## config.mk

```make
export PLATFORM = ihp-sg13g2
export DESIGN_NAME = hazard_response_unit
export DESIGN_NICKNAME = d
export VERILOG_FILES = /design/src/rtl/hazard_response_unit.sv
export SDC_FILE = /design/constraint.sdc
export NUM_CORES = 1
export LEC_CHECK = 0
export BUFFER_PORTS_ARGS = -buffer_cell sg13g2_buf_2
export CAP_MARGIN = 20
export CORE_MARGIN = 20
export CORE_UTILIZATION = 51
export DETAILED_ROUTE_END_ITERATION = 6
export PLACE_DENSITY = 0.81
export REMOVE_ABC_BUFFERS = 1
export SLEW_MARGIN = 40
export SYNTH_ARGS = -nofsm -noshare
export SYNTH_HDL_FRONTEND = slang
export SYNTH_SLANG_ARGS = --single-unit
export TNS_END_PERCENT = 30
```

## constraint.sdc

```tcl
create_clock -name clk -period 1.25 [get_ports clk]
set_clock_uncertainty 0.1 [all_clocks]
set_input_delay 0.25 -clock clk [delete_from_list [all_inputs] [get_ports clk]]
set_output_delay 0.25 -clock clk [all_outputs]
set_load 0.02 [all_outputs]
```

## src/rtl/hazard_response_unit.sv

```systemverilog
// Hazard response: turns the ID-stage hazard vector, stall and branch_taken into PC/IF-ID holds,
// IF/ID flushes, ID/EX bubbles and registered EX forwarding selects, and counts stall cycles.
module hazard_response_unit #(
  parameter int STALL_CYCLES = 1,
  parameter int FLUSH_CYCLES = 1,
  parameter int CNT_W        = 16
) (
  input  logic             clk,
  input  logic             rst,
  input  logic [10:0]      haz,
  input  logic             stall,
  input  logic             branch_taken,
  output logic             pc_en,
  output logic             ifid_en,
  output logic             ifid_flush,
  output logic             idex_bubble,
  output logic [1:0]       fwd_a_sel,
  output logic [1:0]       fwd_b_sel,
  output logic [1:0]       fwd_br_sel,
  output logic [1:0]       fwd_r0_sel,
  output logic [1:0]       fwd_st_sel,
  output logic [CNT_W-1:0] stall_count
);

  localparam int MAX_LEN = (STALL_CYCLES > FLUSH_CYCLES) ? STALL_CYCLES : FLUSH_CYCLES;
  localparam int CW      = $clog2(MAX_LEN + 1);
  localparam logic [CW-1:0] STALL_LOAD = CW'(STALL_CYCLES - 1);
  localparam logic [CW-1:0] FLUSH_LOAD = CW'(FLUSH_CYCLES - 1);

  typedef enum logic [1:0] {
    RUN   = 2'd0,
    STALL = 2'd1,
    FLUSH = 2'd2
  } state_t;

  // state is the observable FSM state for assertions and debug probes.
  state_t        state;
  logic [CW-1:0] cnt;

  function automatic logic [1:0] pick(input logic newer, input logic older);
    if (newer)      pick = 2'b01;
    else if (older) pick = 2'b10;
    else            pick = 2'b00;
  endfunction

  always_comb begin
    pc_en       = 1'b1;
    ifid_en     = 1'b1;
    ifid_flush  = 1'b0;
    idex_bubble = 1'b0;
    if (rst) begin
      pc_en       = 1'b0;
      ifid_en     = 1'b0;
      ifid_flush  = 1'b1;
      idex_bubble = 1'b1;
    end else if (branch_taken) begin
      ifid_flush  = 1'b1;
      idex_bubble = 1'b1;
    end else begin
      case (state)
        RUN: begin
          if (stall) begin
            pc_en       = 1'b0;
            ifid_en     = 1'b0;
            idex_bubble = 1'b1;
          end
        end
        STALL: begin
          pc_en       = 1'b0;
          ifid_en     = 1'b0;
          idex_bubble = 1'b1;
        end
        FLUSH: begin
          ifid_flush  = 1'b1;
          idex_bubble = 1'b1;
        end
        default: ;
      endcase
    end
  end

  always_ff @(posedge clk) begin
    if (rst) begin
      state       <= RUN;
      cnt         <= '0;
      fwd_a_sel   <= 2'b00;
      fwd_b_sel   <= 2'b00;
      fwd_br_sel  <= 2'b00;
      fwd_r0_sel  <= 2'b00;
      fwd_st_sel  <= 2'b00;
      stall_count <= '0;
    end else begin
      // A taken branch overrides any hold in progress and restarts the flush window.
      if (branch_taken) begin
        if (FLUSH_CYCLES > 1) begin
          state <= FLUSH;
          cnt   <= FLUSH_LOAD;
        end else begin
          state <= RUN;
          cnt   <= '0;
        end
      end else begin
        case (state)
          RUN: begin
            if (stall && (STALL_CYCLES > 1)) begin
              state <= STALL;
              cnt   <= STALL_LOAD;
            end
          end
          STALL, FLUSH: begin
            if (cnt <= CW'(1)) begin
              state <= RUN;
              cnt   <= '0;
            end else begin
              cnt <= cnt - 1'b1;
            end
          end
          default: begin
            state <= RUN;
            cnt   <= '0;
          end
        endcase
      end

      // A bubble entering ID/EX must not carry forwarding selects.
      if (idex_bubble) begin
        fwd_a_sel  <= 2'b00;
        fwd_b_sel  <= 2'b00;
        fwd_br_sel <= 2'b00;
        fwd_r0_sel <= 2'b00;
        fwd_st_sel <= 2'b00;
      end else begin
        fwd_a_sel  <= pick(haz[1], haz[0]);
        fwd_b_sel  <= pick(haz[2], haz[3]);
        fwd_br_sel <= pick(haz[4], haz[5]);
        fwd_r0_sel <= pick(haz[6], haz[7]);
        if (haz[10])     fwd_st_sel <= 2'b01;
        else if (haz[8]) fwd_st_sel <= 2'b10;
        else if (haz[9]) fwd_st_sel <= 2'b11;
        else             fwd_st_sel <= 2'b00;
      end

      if (!pc_en && (stall_count != {CNT_W{1'b1}}))
        stall_count <= stall_count + 1'b1;
    end
  end

endmodule

```

## ihp-sg13g2_excerpts/config.mk

```make
# Excerpt of ihp-sg13g2/config.mk
# A value set with ?= is a default, which the design's own settings replace.
export DONT_USE_CELLS += \
sg13g2_lgcp_1 \
sg13g2_sighold \
sg13g2_slgcp_1 \
sg13g2_dfrbp_2
export IO_PLACER_V ?= Metal2
export IO_PLACER_H ?= Metal3
export CORE_MARGIN ?= 17.5
export PLACE_DENSITY ?= 0.65
export MIN_ROUTING_LAYER    ?= Metal2
export MAX_ROUTING_LAYER    ?= Metal5
```

## ihp-sg13g2_excerpts/tech.lef

```lef
# Excerpt of ihp-sg13g2/lef/sg13g2_tech.lef
LAYER Metal1
  TYPE ROUTING ;
  DIRECTION HORIZONTAL ;
  PITCH 0.42 ;
  WIDTH 0.16 ;
END Metal1
LAYER Metal2
  TYPE ROUTING ;
  DIRECTION VERTICAL ;
  PITCH 0.48 ;
  WIDTH 0.20 ;
END Metal2
LAYER Metal3
  TYPE ROUTING ;
  DIRECTION HORIZONTAL ;
  PITCH 0.42 ;
  WIDTH 0.20 ;
END Metal3
LAYER Metal4
  TYPE ROUTING ;
  DIRECTION VERTICAL ;
  PITCH 0.48 ;
  WIDTH 0.20 ;
END Metal4
LAYER Metal5
  TYPE ROUTING ;
  DIRECTION HORIZONTAL ;
  PITCH 0.42 ;
  WIDTH 0.20 ;
END Metal5
# Excerpt of ihp-sg13g2/lef/sg13g2_stdcell.lef
SITE CoreSite
  CLASS CORE ;
  SIZE 0.48 BY 3.78 ;
END CoreSite
```

## ihp-sg13g2_excerpts/setRC.tcl

```tcl
# Excerpt of ihp-sg13g2/setRC.tcl
# kohm/um and pF/um, for estimates until the routed wires are extracted.
set_layer_rc -layer Metal2 -resistance 2.53519E-03 -capacitance 1.69121E-04
set_layer_rc -layer Metal3 -resistance 1.54329E-03 -capacitance 1.82832E-04
set_layer_rc -layer Metal4 -resistance 6.31424E-04 -capacitance 1.66454E-04
set_layer_rc -layer Metal5 -resistance 6.84051E-04 -capacitance 8.57431E-05
set_wire_rc -signal -resistance 2.07259E-03 -capacitance 1.73072E-04
set_wire_rc -clock -resistance 2.48603E-03 -capacitance 1.44812E-04
```

## ihp-sg13g2_excerpts/cells.lib

```liberty
/* Parts of the Liberty data used for synthesis and timing (excerpt, values as in the source).
   Cells: for some kinds of gate, the type with the most instances after synthesis of run 1. It also
   covers part of the worst setup path after layout of run 1. Delay tables are given for some arcs
   of that path, cut to the rows and columns near its slews and loads. Of an arc's conditions, only
   those that set its delay on the path are kept. Further tables are examples, with their first few
   index points only. Other cells, attributes and tables are omitted. */
/* ihp-sg13g2/lib/sg13g2_stdcell_typ_1p20V_25C.lib */
library (sg13g2_stdcell_typ_1p20V_25C) {
  delay_model : table_lookup;
  capacitive_load_unit (1,pf);
  leakage_power_unit : "1pW";
  time_unit : "1ns";
  voltage_unit : "1V";
  input_threshold_pct_fall : 50;
  input_threshold_pct_rise : 50;
  nom_temperature : 25;
  nom_voltage : 1.2;
  output_threshold_pct_fall : 50;
  output_threshold_pct_rise : 50;
  slew_lower_threshold_pct_fall : 20;
  slew_lower_threshold_pct_rise : 20;
  slew_upper_threshold_pct_fall : 80;
  slew_upper_threshold_pct_rise : 80;
  operating_conditions (sg13g2_stdcell_typ_1p20V_25C) {
    process : 1;
    temperature : 25;
    voltage : 1.2;
  }
  lu_table_template (TIMING_DELAY_7x7ds1) {
    variable_1 : input_net_transition;
    variable_2 : total_output_net_capacitance;
  }
  power_lut_template (passive_POWER_7x1ds1) {
    variable_1 : input_transition_time;
  }
  cell (sg13g2_a21oi_1) {
    area : 9.072;
    cell_leakage_power : 114.477;
    pin (Y) {
      direction : "output";
      function : "!((A1*A2)+B1)";
    }
    pin (A1) {
      direction : "input";
      capacitance : 0.00301392;
    }
    pin (A2) {
      direction : "input";
      capacitance : 0.00304949;
    }
    pin (B1) {
      direction : "input";
      capacitance : 0.00287829;
    }
  }
  cell (sg13g2_and2_1) {
    area : 9.072;
    cell_leakage_power : 137.61;
    pin (X) {
      direction : "output";
      function : "(A*B)";
    }
    pin (A) {
      direction : "input";
      capacitance : 0.00254256;
    }
    pin (B) {
      direction : "input";
      capacitance : 0.00253612;
    }
  }
  cell (sg13g2_dfrbpq_1) {
    area : 48.9888;
    cell_leakage_power : 510.516;
    pin (Q) {
      direction : "output";
      function : "IQ";
      timing () {
        related_pin : "CLK";
        timing_sense : non_unate;
        timing_type : rising_edge;
        cell_rise (TIMING_DELAY_7x7ds1) {
          index_1 ("0.0186, 0.0966, 0.174");
          index_2 ("0.001, 0.0234, 0.039");
          values ( \
            "0.156312, 0.221556, 0.264872", \
            "0.193883, 0.259702, 0.303134", \
            "0.219552, 0.28525, 0.328671" \
          );
        }
      }
    }
    pin (CLK) {
      direction : "input";
      capacitance : 0.00276968;
      internal_power () {
        rise_power (passive_POWER_7x1ds1) {
          index_1 ("0.0186, 0.0966");
          values ( \
            "0.0110468, 0.0106605" \
          );
        }
      }
    }
    pin (D) {
      direction : "input";
      capacitance : 0.00141962;
    }
    pin (RESET_B) {
      direction : "input";
      capacitance : 0.00508666;
    }
    ff (IQ,IQN) {
      clear : "RESET_B'";
      clocked_on : "CLK";
      next_state : "D";
    }
  }
  cell (sg13g2_inv_1) {
    area : 5.4432;
    cell_leakage_power : 63.0032;
    pin (Y) {
      direction : "output";
      function : "!(A)";
    }
    pin (A) {
      direction : "input";
      capacitance : 0.00286745;
    }
  }
  cell (sg13g2_mux2_1) {
    area : 18.144;
    pin (X) {
      direction : "output";
      function : "(!S*A0)+(S*A1)";
      timing () {
        related_pin : "S";
        timing_sense : negative_unate;
        timing_type : combinational;
        when : "(A0 * !A1)";
        cell_fall (TIMING_DELAY_7x7ds1) {
          index_1 ("0.174, 0.3294");
          index_2 ("0.001, 0.0234, 0.039");
          values ( \
            "0.193266, 0.259153, 0.295551", \
            "0.223782, 0.289763, 0.326061" \
          );
        }
      }
    }
    pin (A0) {
      direction : "input";
      capacitance : 0.00278055;
    }
    pin (A1) {
      direction : "input";
      capacitance : 0.00288461;
    }
    pin (S) {
      direction : "input";
      capacitance : 0.00505031;
    }
  }
  cell (sg13g2_nand4_1) {
    area : 10.8864;
    pin (Y) {
      direction : "output";
      function : "!(A*B*C*D)";
      timing () {
        related_pin : "B";
        timing_sense : negative_unate;
        timing_type : combinational;
        cell_fall (TIMING_DELAY_7x7ds1) {
          index_1 ("0.0186, 0.0966");
          index_2 ("0.001, 0.0234, 0.039");
          values ( \
            "0.0712232, 0.249198, 0.371532", \
            "0.0971045, 0.281225, 0.404159" \
          );
        }
      }
    }
    pin (A) {
      direction : "input";
      capacitance : 0.00287103;
    }
    pin (B) {
      direction : "input";
      capacitance : 0.00301034;
    }
    pin (C) {
      direction : "input";
      capacitance : 0.00302907;
    }
    pin (D) {
      direction : "input";
      capacitance : 0.00299934;
    }
  }
  cell (sg13g2_nor2_1) {
    area : 7.2576;
    cell_leakage_power : 82.9235;
    pin (Y) {
      direction : "output";
      function : "!(A+B)";
    }
    pin (A) {
      direction : "input";
      capacitance : 0.00304068;
    }
    pin (B) {
      direction : "input";
      capacitance : 0.00291906;
    }
  }
  cell (sg13g2_or2_1) {
    area : 9.072;
    pin (X) {
      direction : "output";
      function : "(A+B)";
      timing () {
        related_pin : "A";
        timing_sense : positive_unate;
        timing_type : combinational;
        cell_fall (TIMING_DELAY_7x7ds1) {
          index_1 ("0.174, 0.3294");
          index_2 ("0.001, 0.0234");
          values ( \
            "0.142595, 0.209748", \
            "0.172335, 0.242905" \
          );
        }
      }
    }
    pin (A) {
      direction : "input";
      capacitance : 0.00246875;
    }
    pin (B) {
      direction : "input";
      capacitance : 0.00229712;
    }
  }
}
```

== The excerpt's cells in the synthesized netlist of run 1 ==
{| class="wikitable"
|+ Instances and area
! library cell !! count !! area of all instances (um^2)
|-
| dfrbpq_1 || 26 || 1273.7
|-
| nor2_1 || 17 || 123.4
|-
| a21oi_1 || 15 || 136.1
|-
| inv_1 || 11 || 59.9
|-
| and2_1 || 6 || 54.4
|-
| mux2_1 || 5 || 90.7
|-
| nand4_1 || 3 || 32.7
|-
| or2_1 || 3 || 27.2
|-
| other types (16) || 54 || 542.5
|-
| all cells || 140 || 2340.6
|}

== Slew, load and delay along the final worst setup path of run 1 ==
With extracted wires. A load is pins plus wire; the timer also models wire resistance, so a delay can differ from the table's value at that load.

* Path type: reg-to-reg
* Launch clock arrival: 0.2038 ns

{| class="wikitable"
|+ Arcs
! library cell !! arc !! edges !! input wire delay (ns) !! input transition (ns) !! fanout !! output load (pF) !! arc delay (ns) !! arrival at the output (ns)
|-
| dfrbpq_1 || CLK -> Q || rise -> rise || 0.0000 || 0.0728 || 2 || 0.0143 || 0.2211 || 0.4248
|-
| nand4_1 || B -> Y || rise -> fall || 0.0003 || 0.0664 || 2 || 0.0139 || 0.1915 || 0.6167
|-
| or2_1 || A -> X || fall -> fall || 0.0002 || 0.1823 || 4 || 0.0176 || 0.1940 || 0.8110
|-
| nor4_1 || C -> Y || fall -> rise || 0.0002 || 0.0730 || 1 || 0.0090 || 0.2096 || 1.0208
|-
| mux2_1 || S -> X || rise -> fall || 0.0001 || 0.2053 || 1 || 0.0032 || 0.2060 || 1.2269
|}

* Data arrival time: 1.2269 ns
* Required time: 1.2487 ns
* Setup slack: 0.0218 ns

==> results of run 1 <==
-- timing repair --
item / CTS / global route
resized for setup: 0 / 9
setup buffers: 0 / 6
setup endpoints to repair: 0 / 13
hold buffers: 0 / 0
-- area by class of cell --
type	instances	area, sq um
tie cells	26	189
clock inverters	2	10.9
repair buffers	76	651
fillers	195	1090
clock buffers	5	45.4
inverters	11	59.9
flip-flops and latches	26	1270
multi-input cells	99	1000
-- flip-flops by register name, indices dropped and copies added, names as in the netlist --
| name | cells |
|---|---|
| fwd_r0_sel | 2 |
| fwd_a_sel | 2 |
| fwd_br_sel | 2 |
| fwd_st_sel | 2 |
| fwd_b_sel | 2 |
| stall_count | 16 |
-- synth_stat cells --
master	count
dfrbpq_1	26
nor2_1	17
a21oi_1	15
nor3_1	13
inv_1	11
nor4_1	7
and2_1	6
nand2_1	6
o21ai_1	6
mux2_1	5
nand3_1	4
nor2b_1	4
buf_1	3
nand4_1	3
or2_1	3
and4_1	2
nor4_2	2
and3_1	1
nand2b_1	1
nand3b_1	1
nor2b_2	1
or3_2	1
or4_1	1
tiehi	1
-- per-layer routing --
layer | vias to the layer above | wire (um) | track usage, %
Metal1 | 693 | - | -
Metal2 | 576 | 3090 | 18.9
Metal3 | 54 | 1960 | 9.07
Metal4 | 0 | 304 | 0.388
Metal5 | - | 0 | 0
-- path summary, 6_finish.rpt --
kind / from / endpoint / slack, ns / cells past startpoint
worst max register to register: stall_count[4] / stall_count[11] / 0.02 / 4
worst min register to register: stall_count[6] / stall_count[6] / 0.26 / 2
worst max-delay path: stall_count[4] / stall_count[11] / 0.02 / 4
worst min-delay path: haz[4] / fwd_br_sel[1] / 0.05 / 2
-- power by group --
group	internal (mW)	switching (mW)
Combinational	0.0332	0.0531
Sequential	1.12	0.00193
Clock	0.0855	0.173
-- cells in the final DEF (no fill, tap or decap) --
master,count
or3_2,1
nor4_1,6
nand2b_1,1
and4_1,2
inv_1,13
nor2b_1,4
nor2_2,1
a21oi_2,1
or4_1,1
nand4_1,3
nand3_1,4
nor4_2,3
mux2_1,5
and2_1,6
nor3_1,13
buf_1,24
or2_1,3
and3_1,1
buf_2,56
nand2_1,5
dfrbpq_1,26
nand3b_1,1
nand2_2,1
o21ai_1,6
nor2_1,16
nor2b_2,1
tiehi,26
buf_4,1
a21oi_1,14
-- metrics by stage --
stage	setup TNS (ns)	hold WS, ns
after floorplan	-0.000195	0.203
final	0	0.0498
after detailed placement	-0.0126	0.226
after CTS	0	0.0485
after global placement	0	0.217
after global routing	-0.149	0.0379
-- kinds of logic after synthesis --
group / share of synthesized area, %
AO/OA/AOI/OAI: 8.14
buffers and inverters: 3.49
flip-flops: 54.4
multiplexers: 3.88
other: 0.310
AND/OR/NAND/NOR: 29.8
==> results.yml, run 1 <==
outcome:
  outcome: "completed"
flow_run:
  cap_violations: 0
drt:
  viasPerCell: 5.40
  wire_per_inst_um: 21.9
  drt_iter0_drc: 101
  drt_pass1_iterations: 4
  totalWireLength_um: 5350
  drc_errors: 0
  ant_nets: 0
  via_count: 1323
floorplanning:
  num_tap_cells: 0
  core_sq_um: 4320
  die_y_um: 108
  dieArea_sq_um: 11600
  ioPinCount: 45
  start_util_pct: 54.2
  die_x_um: 108
  rows: 17
timing:
  max_freq_mhz: 814
  tightest_slew_ns: 0.233
  min_period_over_period_pct: 98.3
  setup_viol: 0
  drv_fanout: 0
  slew_violations: 0
  rsz0062_at_grt: "true"
  min_period_ns: 1.23
  relSlewSlack_pct: 90.7
  hold_viol: 0
  setup_ws_ns: 0.0218
worst_setup_path:
  crit_path_cell_trace: "nand4_1 > or2_1 > nor4_1 > mux2_1"
  crit_family: "simple AND/OR/NAND/NOR gates"
  slowest_delay_ns: 0.22
  end_kind: "register"
  cp_max_fo: 4
  crit_arrival_ns: 1.23
  critPathBufInv: 0
  worstPathRequired_ns: 1.25
  cp-start-kind: "register"
  crit_type: "register to register"
  critPathSlowestCell: "dfrbpq_1"
power:
  peakVddDrop_uv: 3270
  total_leakage_power_nw: 85.5
  powerDensity_nw_per_um2: 455
  p_total_mw: 1.47
final_layout:
  instances_no_fill: 245
  design_area_sq_um: 3230
  syn_to_final_growth_pct: 38.1
  nNetsFinal: 260
  drive_above_1_share_pct: 26.5
  final_core_util_pct: 74.8
  diodes: 0
synthesis:
  yosysSeqAreaShare_pct: 54.4
  syn_avg_cell_area_sq_um: 16.7
  syn_area_sq_um: 2340
  yosys-top-cells-area: "dfrbpq_1 (54%), a21oi_1 (5.8%), nor2_1 (5.3%)"
  yosys_warnings: 1
  synth_top_cell_by_area: "dfrbpq_1"
  synth_cell_types: 24
  ys_ff_latch: 26
  synthCells: 140
  synth_top_area_share_pct: 54.4
clocking:
  clk_pin_slew_ns: 0.08
  cts_root_buf: "buf_2"
  clk_latency_ns: 0.21
  cts_tree: "built"
  cts_made_buffers: 5
  cts_buffer_depth: 2
  cts_num_sinks: 26
  htreeDepth: 2
place:
  port_buffers: 44
  dp.cells: 232
  pre_cts_slack_ns: -0.0126
  gp_congestion: 0.514
  dpl.hpwl_um: 4370
  place_area_sq_um: 3090
global_route:
  grt_pass1_vias: 1266
  grt_overflow_total: 0
  antenna_found_initial: 0
  grt_use_total_pct: 6.76
  grt_pass1_wl_um: 8200
  grt_max_degree: 8
min_path:
  hold_class: "primary input to register"
No activity file was read; power rests on OpenSTA's default activity.
==> run 2: changes to the inputs <==
Settings changed: RECOVER_POWER set to 100.
==> run 2 against run 1 <==
  * Clock power about the same
  * Critical path depth up 2
  * Flip-flop and latch count unchanged
  * Die area did not move
  * First-iteration DRC count fell by 35%
  * Cell area fell by 1.7%
  * Critical path type unchanged
  * Cell count unchanged
  * Global-route usage did not move
  * The run now ends with negative setup slack unresolved
==> results.yml, run 2 (same netlist as run 1, synthesis figures left out) <==
clocking:
  clk_latency_ns: 0.21
  cts_tree: "built"
  htreeDepth: 2
  hold_buffers: 0
  cts_buffer_depth: 2
  cts_root_buf: "buf_2"
  cts_made_buffers: 5
  cts_num_sinks: 26
  clk_pin_slew_ns: 0.08
floorplanning:
  rows: 17
  num_tap_cells: 0
  dieArea_sq_um: 11600
  core_sq_um: 4320
  die_y_um: 108
  start_util_pct: 54.2
  ioPinCount: 45
  die_x_um: 108
drt:
  dr_wl_metal4_um: 253
  totalWireLength_um: 5330
  wl_metal2_um: 3110
  ant_nets: 0
  via_count: 1320
  wl_metal3_um: 1960
  viasPerCell: 5.39
  drc_errors: 0
  drt_iter0_drc: 66
  wire_per_inst_um: 21.8
  drt_pass1_iterations: 4
final_layout:
  layout_common_cells: "buf_1 (53), buf_2 (27), dfrbpq_1 (26), tiehi (26), nor2_1 (16)"
  final_core_util_pct: 73.5
  top_register: "stall_count"
  nNetsFinal: 260
  instances_no_fill: 245
  largest_reg_flops: 16
  drive_above_1_share_pct: 14.3
  diodes: 0
  fillers: 213
  final_common_cell: "buf_1"
  syn_to_final_growth_pct: 35.7
flow_run:
  cap_violations: 0
place:
  port_buffers: 44
  dpl.hpwl_um: 4370
  gp_congestion: 0.514
  pre_cts_slack_ns: -0.0126
  dp.cells: 232
min_path:
  hold_class: "primary input to register"
timing:
  slew_violations: 0
  whs_ns: 0.0514
  relSlewSlack_pct: 90.5
  min_period_ns: 1.26
  setup_ws_ns: -0.00506
  setup_viol: 1
  min_period_over_period_pct: 100
  drv_fanout: 0
  rsz0062_at_grt: "true"
  max_freq_mhz: 797
  hold_viol: 0
  tightest_slew_ns: 0.239
global_route:
  antenna_found_initial: 0
  grt_pass1_wl_um: 8200
  grt_max_degree: 8
  grt_pass1_vias: 1266
  grt_use_total_pct: 6.76
  grt_overflow_total: 0
worst_setup_path:
  crit_type: "register to register"
  cp-start-kind: "register"
  end_kind: "register"
  cp_max_fo: 4
  crit_arrival_ns: 1.25
  worstPathRequired_ns: 1.24
power:
  clockPowerShare_pct: 17.6
  swShare_pct: 15.5
  peakVddDrop_uv: 3240
  total_leakage_power_nw: 84.5
  power.switching_uw: 227
  intPower_mw: 1.24
  pwr-share-comb_pct: 5.6
  powerDensity_nw_per_um2: 462
  power_frac_seq_pct: 76.8
outcome:
  violations: "negative setup slack"
  outcome: "complete, but fails checks"
-- run 2: final cells by class --
cell class | instances | area [sq um] | share of cell area, %
Multi-Input combinational cell | 99 | 998 | 31.4
Clock inverter | 2 | 10.9 | 0.343
Inverter | 11 | 59.9 | 1.89
Timing Repair Buffer | 76 | 599 | 18.9
Tie cell | 26 | 189 | 5.94
Sequential cell | 26 | 1270 | 40.1
Clock buffer | 5 | 45.4 | 1.43
-- run 2: through the flow --
step                power (mW)  area (sq um)  setup TNS, ns
finish                    1.47          3180       -0.00506
global route              1.51          3180         -0.217
detailed placement        1.23          3090        -0.0126
global placement          1.23          3090              0
floorplan                 1.19          2500      -0.000195
CTS                       1.47          3150              0
-- run 2: worst paths after layout --
check             cells past startpoint              end           start  slack (ns)
hold / removal                        2    fwd_br_sel[1]          haz[4]        0.05
setup reg to reg                      6  stall_count[13]  stall_count[8]      -0.005
setup / recovery                      6  stall_count[13]  stall_count[8]      -0.005
hold reg to reg                       2   stall_count[6]  stall_count[6]        0.26
-- run 2: timing repair --
| action | 4_1_cts | 5_1_grt |
|---|---|---|
| endpoints found under the hold margin | 0 | 0 |
| setup buffers | 0 | 6 |
| endpoints found under the setup margin | 0 | 13 |
| gates resized for setup | 0 | 9 |
-- run 2: routing by layer --
layer	global-route usage [%]	vias to the layer above	share of wire, %
Metal3	9.07	47	37
Metal5	0	-	0
Metal4	0.388	0	4.7
Metal2	18.9	580	58
Metal1	-	693	-
-- run 2: critical path, stage by stage (launching register included) --
cell      delay (ns)
dfrbpq_1        0.20
buf_1           0.11
nand3_1         0.20
nor4_2          0.21
buf_1           0.12
and4_1          0.16
nor3_1          0.04
-- run 2: power groups by stage --
stage	sequential, mW	clock, mW	combinational, mW
global route	1.12	0.294	0.0903
global placement	1.15	0	0.0809
detailed placement	1.15	0	0.0838
CTS	1.13	0.262	0.0841
floorplan	1.16	0	0.0279
finish	1.13	0.258	0.0818
==> run 3: changes to the inputs <==
Settings changed: CORE_MARGIN 20 to not set, GPL_TIMING_DRIVEN set to 0, SETUP_SLACK_MARGIN set to 0.1.
==> run 3 against run 2 <==
  * The run now ends clean
  * Critical path depth did not move
  * Largest power group unchanged
  * First-iteration DRC count increased to 2.7 times the previous value
  * Total power grew 0.54%
  * Largest cell class unchanged
  * Setup slack improved by 0.020 ns
  * Die area shrank 9.1%
  * Highest routed layer unchanged
  * Via count is 4.9% higher
  * Clock power shrank 3%
==> results.yml, run 3 (same netlist as run 1, synthesis figures left out) <==
min_path:
  hold_class: "primary input to register"
  worstHoldEndpoint: "stall_count[8]"
  hold_depth: 2
  hp-start: "rst"
timing:
  whs_ns: 0.0533
  setup_viol: 0
  slew_violations: 0
  min_period_ns: 1.23
  min_period_over_period_pct: 98.8
  rsz0062_at_grt: "true"
  relSlewSlack_pct: 90.2
  hold_viol: 0
  drv_fanout: 0
  finalSetupTns_ns: 0
  tightest_slew_ns: 0.246
  max_freq_mhz: 810
  setup_ws_ns: 0.0154
final_layout:
  instances_no_fill: 245
  largest_reg_flops: 16
  layout_common_cells: "buf_1 (44), buf_2 (32), tiehi (26), nor2_1 (15), dfrbpq_1 (14)"
  syn_to_final_growth_pct: 42.6
  drive_above_1_share_pct: 28.2
  diodes: 0
  seq_area_sq_um: 1300
  fillers: 178
  final_common_cell: "buf_1"
  top_register: "stall_count"
  multi_input_area_sq_um: 1070
  nNetsFinal: 260
drt:
  via_count: 1385
  ant_nets: 0
  drc_errors: 0
  wire_per_inst_um: 23.8
  drt_pass1_iterations: 4
  viasPerCell: 5.65
  drt_iter0_drc: 177
  totalWireLength_um: 5830
worst_setup_path:
  crit_arrival_ns: 1.23
  r2r_slack_ns: 0.02
  r2r_start: "stall_count[0]"
  end_kind: "register"
  reg2reg_depth: 6
  crit_type: "register to register"
  cp-start-kind: "register"
  cp_max_fo: 4
  worstPathRequired_ns: 1.25
  reg2reg_to: "stall_count[10]"
power:
  p_total_mw: 1.47
  intPower_mw: 1.25
  power.switching_uw: 225
  swShare_pct: 15.2
  pwr-share-comb_pct: 6.3
  peakVddDrop_uv: 3740
  powerDensity_nw_per_um2: 442
  total_leakage_power_nw: 81.1
  clockPowerShare_pct: 17.0
  power_frac_seq_pct: 76.7
floorplanning:
  die_x_um: 103
  die_y_um: 103
  start_util_pct: 54.2
  ioPinCount: 45
  num_tap_cells: 0
  dieArea_sq_um: 10600
  rows: 17
  core_sq_um: 4320
clocking:
  cts_tree: "built"
  clk_pin_slew_ns: 0.08
  cts_made_buffers: 5
  cts_buffer_depth: 2
  htreeDepth: 2
  clk_latency_ns: 0.21
  cts_num_sinks: 26
  cts_root_buf: "buf_2"
global_route:
  grt_pass1_vias: 1282
  grt_max_degree: 9
  grt_pass1_wl_um: 8360
  grt_overflow_total: 0
  grt_use_total_pct: 7.29
  antenna_found_initial: 0
flow_run:
  cap_violations: 0
place:
  gp_congestion: 0.473
  pre_cts_slack_ns: -0.382
  port_buffers: 44
  dp.cells: 209
  dpl.hpwl_um: 3850
outcome:
  outcome: "completed"
-- run 3: changes by cell type in the layout (fill, tap and decap cells not counted), moves of 5 or more --
cell	change
dfrbpq_2	+12
buf_2	+5
buf_1	-9
dfrbpq_1	-12
-- run 3: final cells by class --
cell class                 count  share of cell area (%)
multi-input combinational     99                    32.1
inverter                      11                    1.79
tie                           26                    5.66
clock buffer                   5                    1.36
clock inverter                 2                   0.326
sequential                    26                    38.8
timing repair buffer          76                    19.9
-- run 3: per-layer routing --
metal	vias up	routed length [um]	GRT usage, %
Metal1	693	-	-
Metal2	595	3300	21.5
Metal3	97	1930	8.87
Metal4	0	600	0.650
Metal5	-	0	0
-- run 3: power by group through the flow --
stage	Sequential (mW)	Combinational (mW)	Clock, mW
floorplan	1.16	0.0279	0
global placement	1.15	0.0704	0
detailed placement	1.15	0.0756	0
CTS	1.13	0.0949	0.265
global route	1.13	0.101	0.292
finish	1.13	0.0924	0.251
-- run 3: how the worst max path moves through the flow --
stage | cells after the start | from | to | slack [ns]
6_report | 6 | stall_count[0] | stall_count[10] | 0.02
5_1_grt | 6 | stall_count[2] | stall_count[10] | -0.03
4_1_cts | 5 | stall_count[0] | stall_count[7] | 0.09
3_5_place_dp | 7 | rst | idex_bubble | -0.38
3_3_place_gp | 5 | rst | idex_bubble | -0.13
2_1_floorplan | 4 | stall_count[11] | stall_count[5] | -0.0002
-- run 3: through the flow --
step / instance area (sq um) / utilization (%)
2_1_floorplan: 2500 / -
3_3_place_gp: 2900 / 67.1
3_5_place_dp: 2920 / 67.6
4_1_cts: 3280 / 76.0
5_1_grt: 3340 / 77.3
6_report: 3340 / 77.3
-- run 3: critical path: stages, from the launching register on --
cell      delay (ns)
dfrbpq_2        0.22
and4_2          0.21
o21ai_1         0.10
buf_1           0.10
buf_1           0.08
nor3_2          0.13
mux2_1          0.19
-- run 3: what timing repair did --
action                     CTS  global route
setup buffers               21             8
hold buffers                 0             0
pin swaps                   11             8
setup endpoints to repair   24            19
resized for setup           28            14
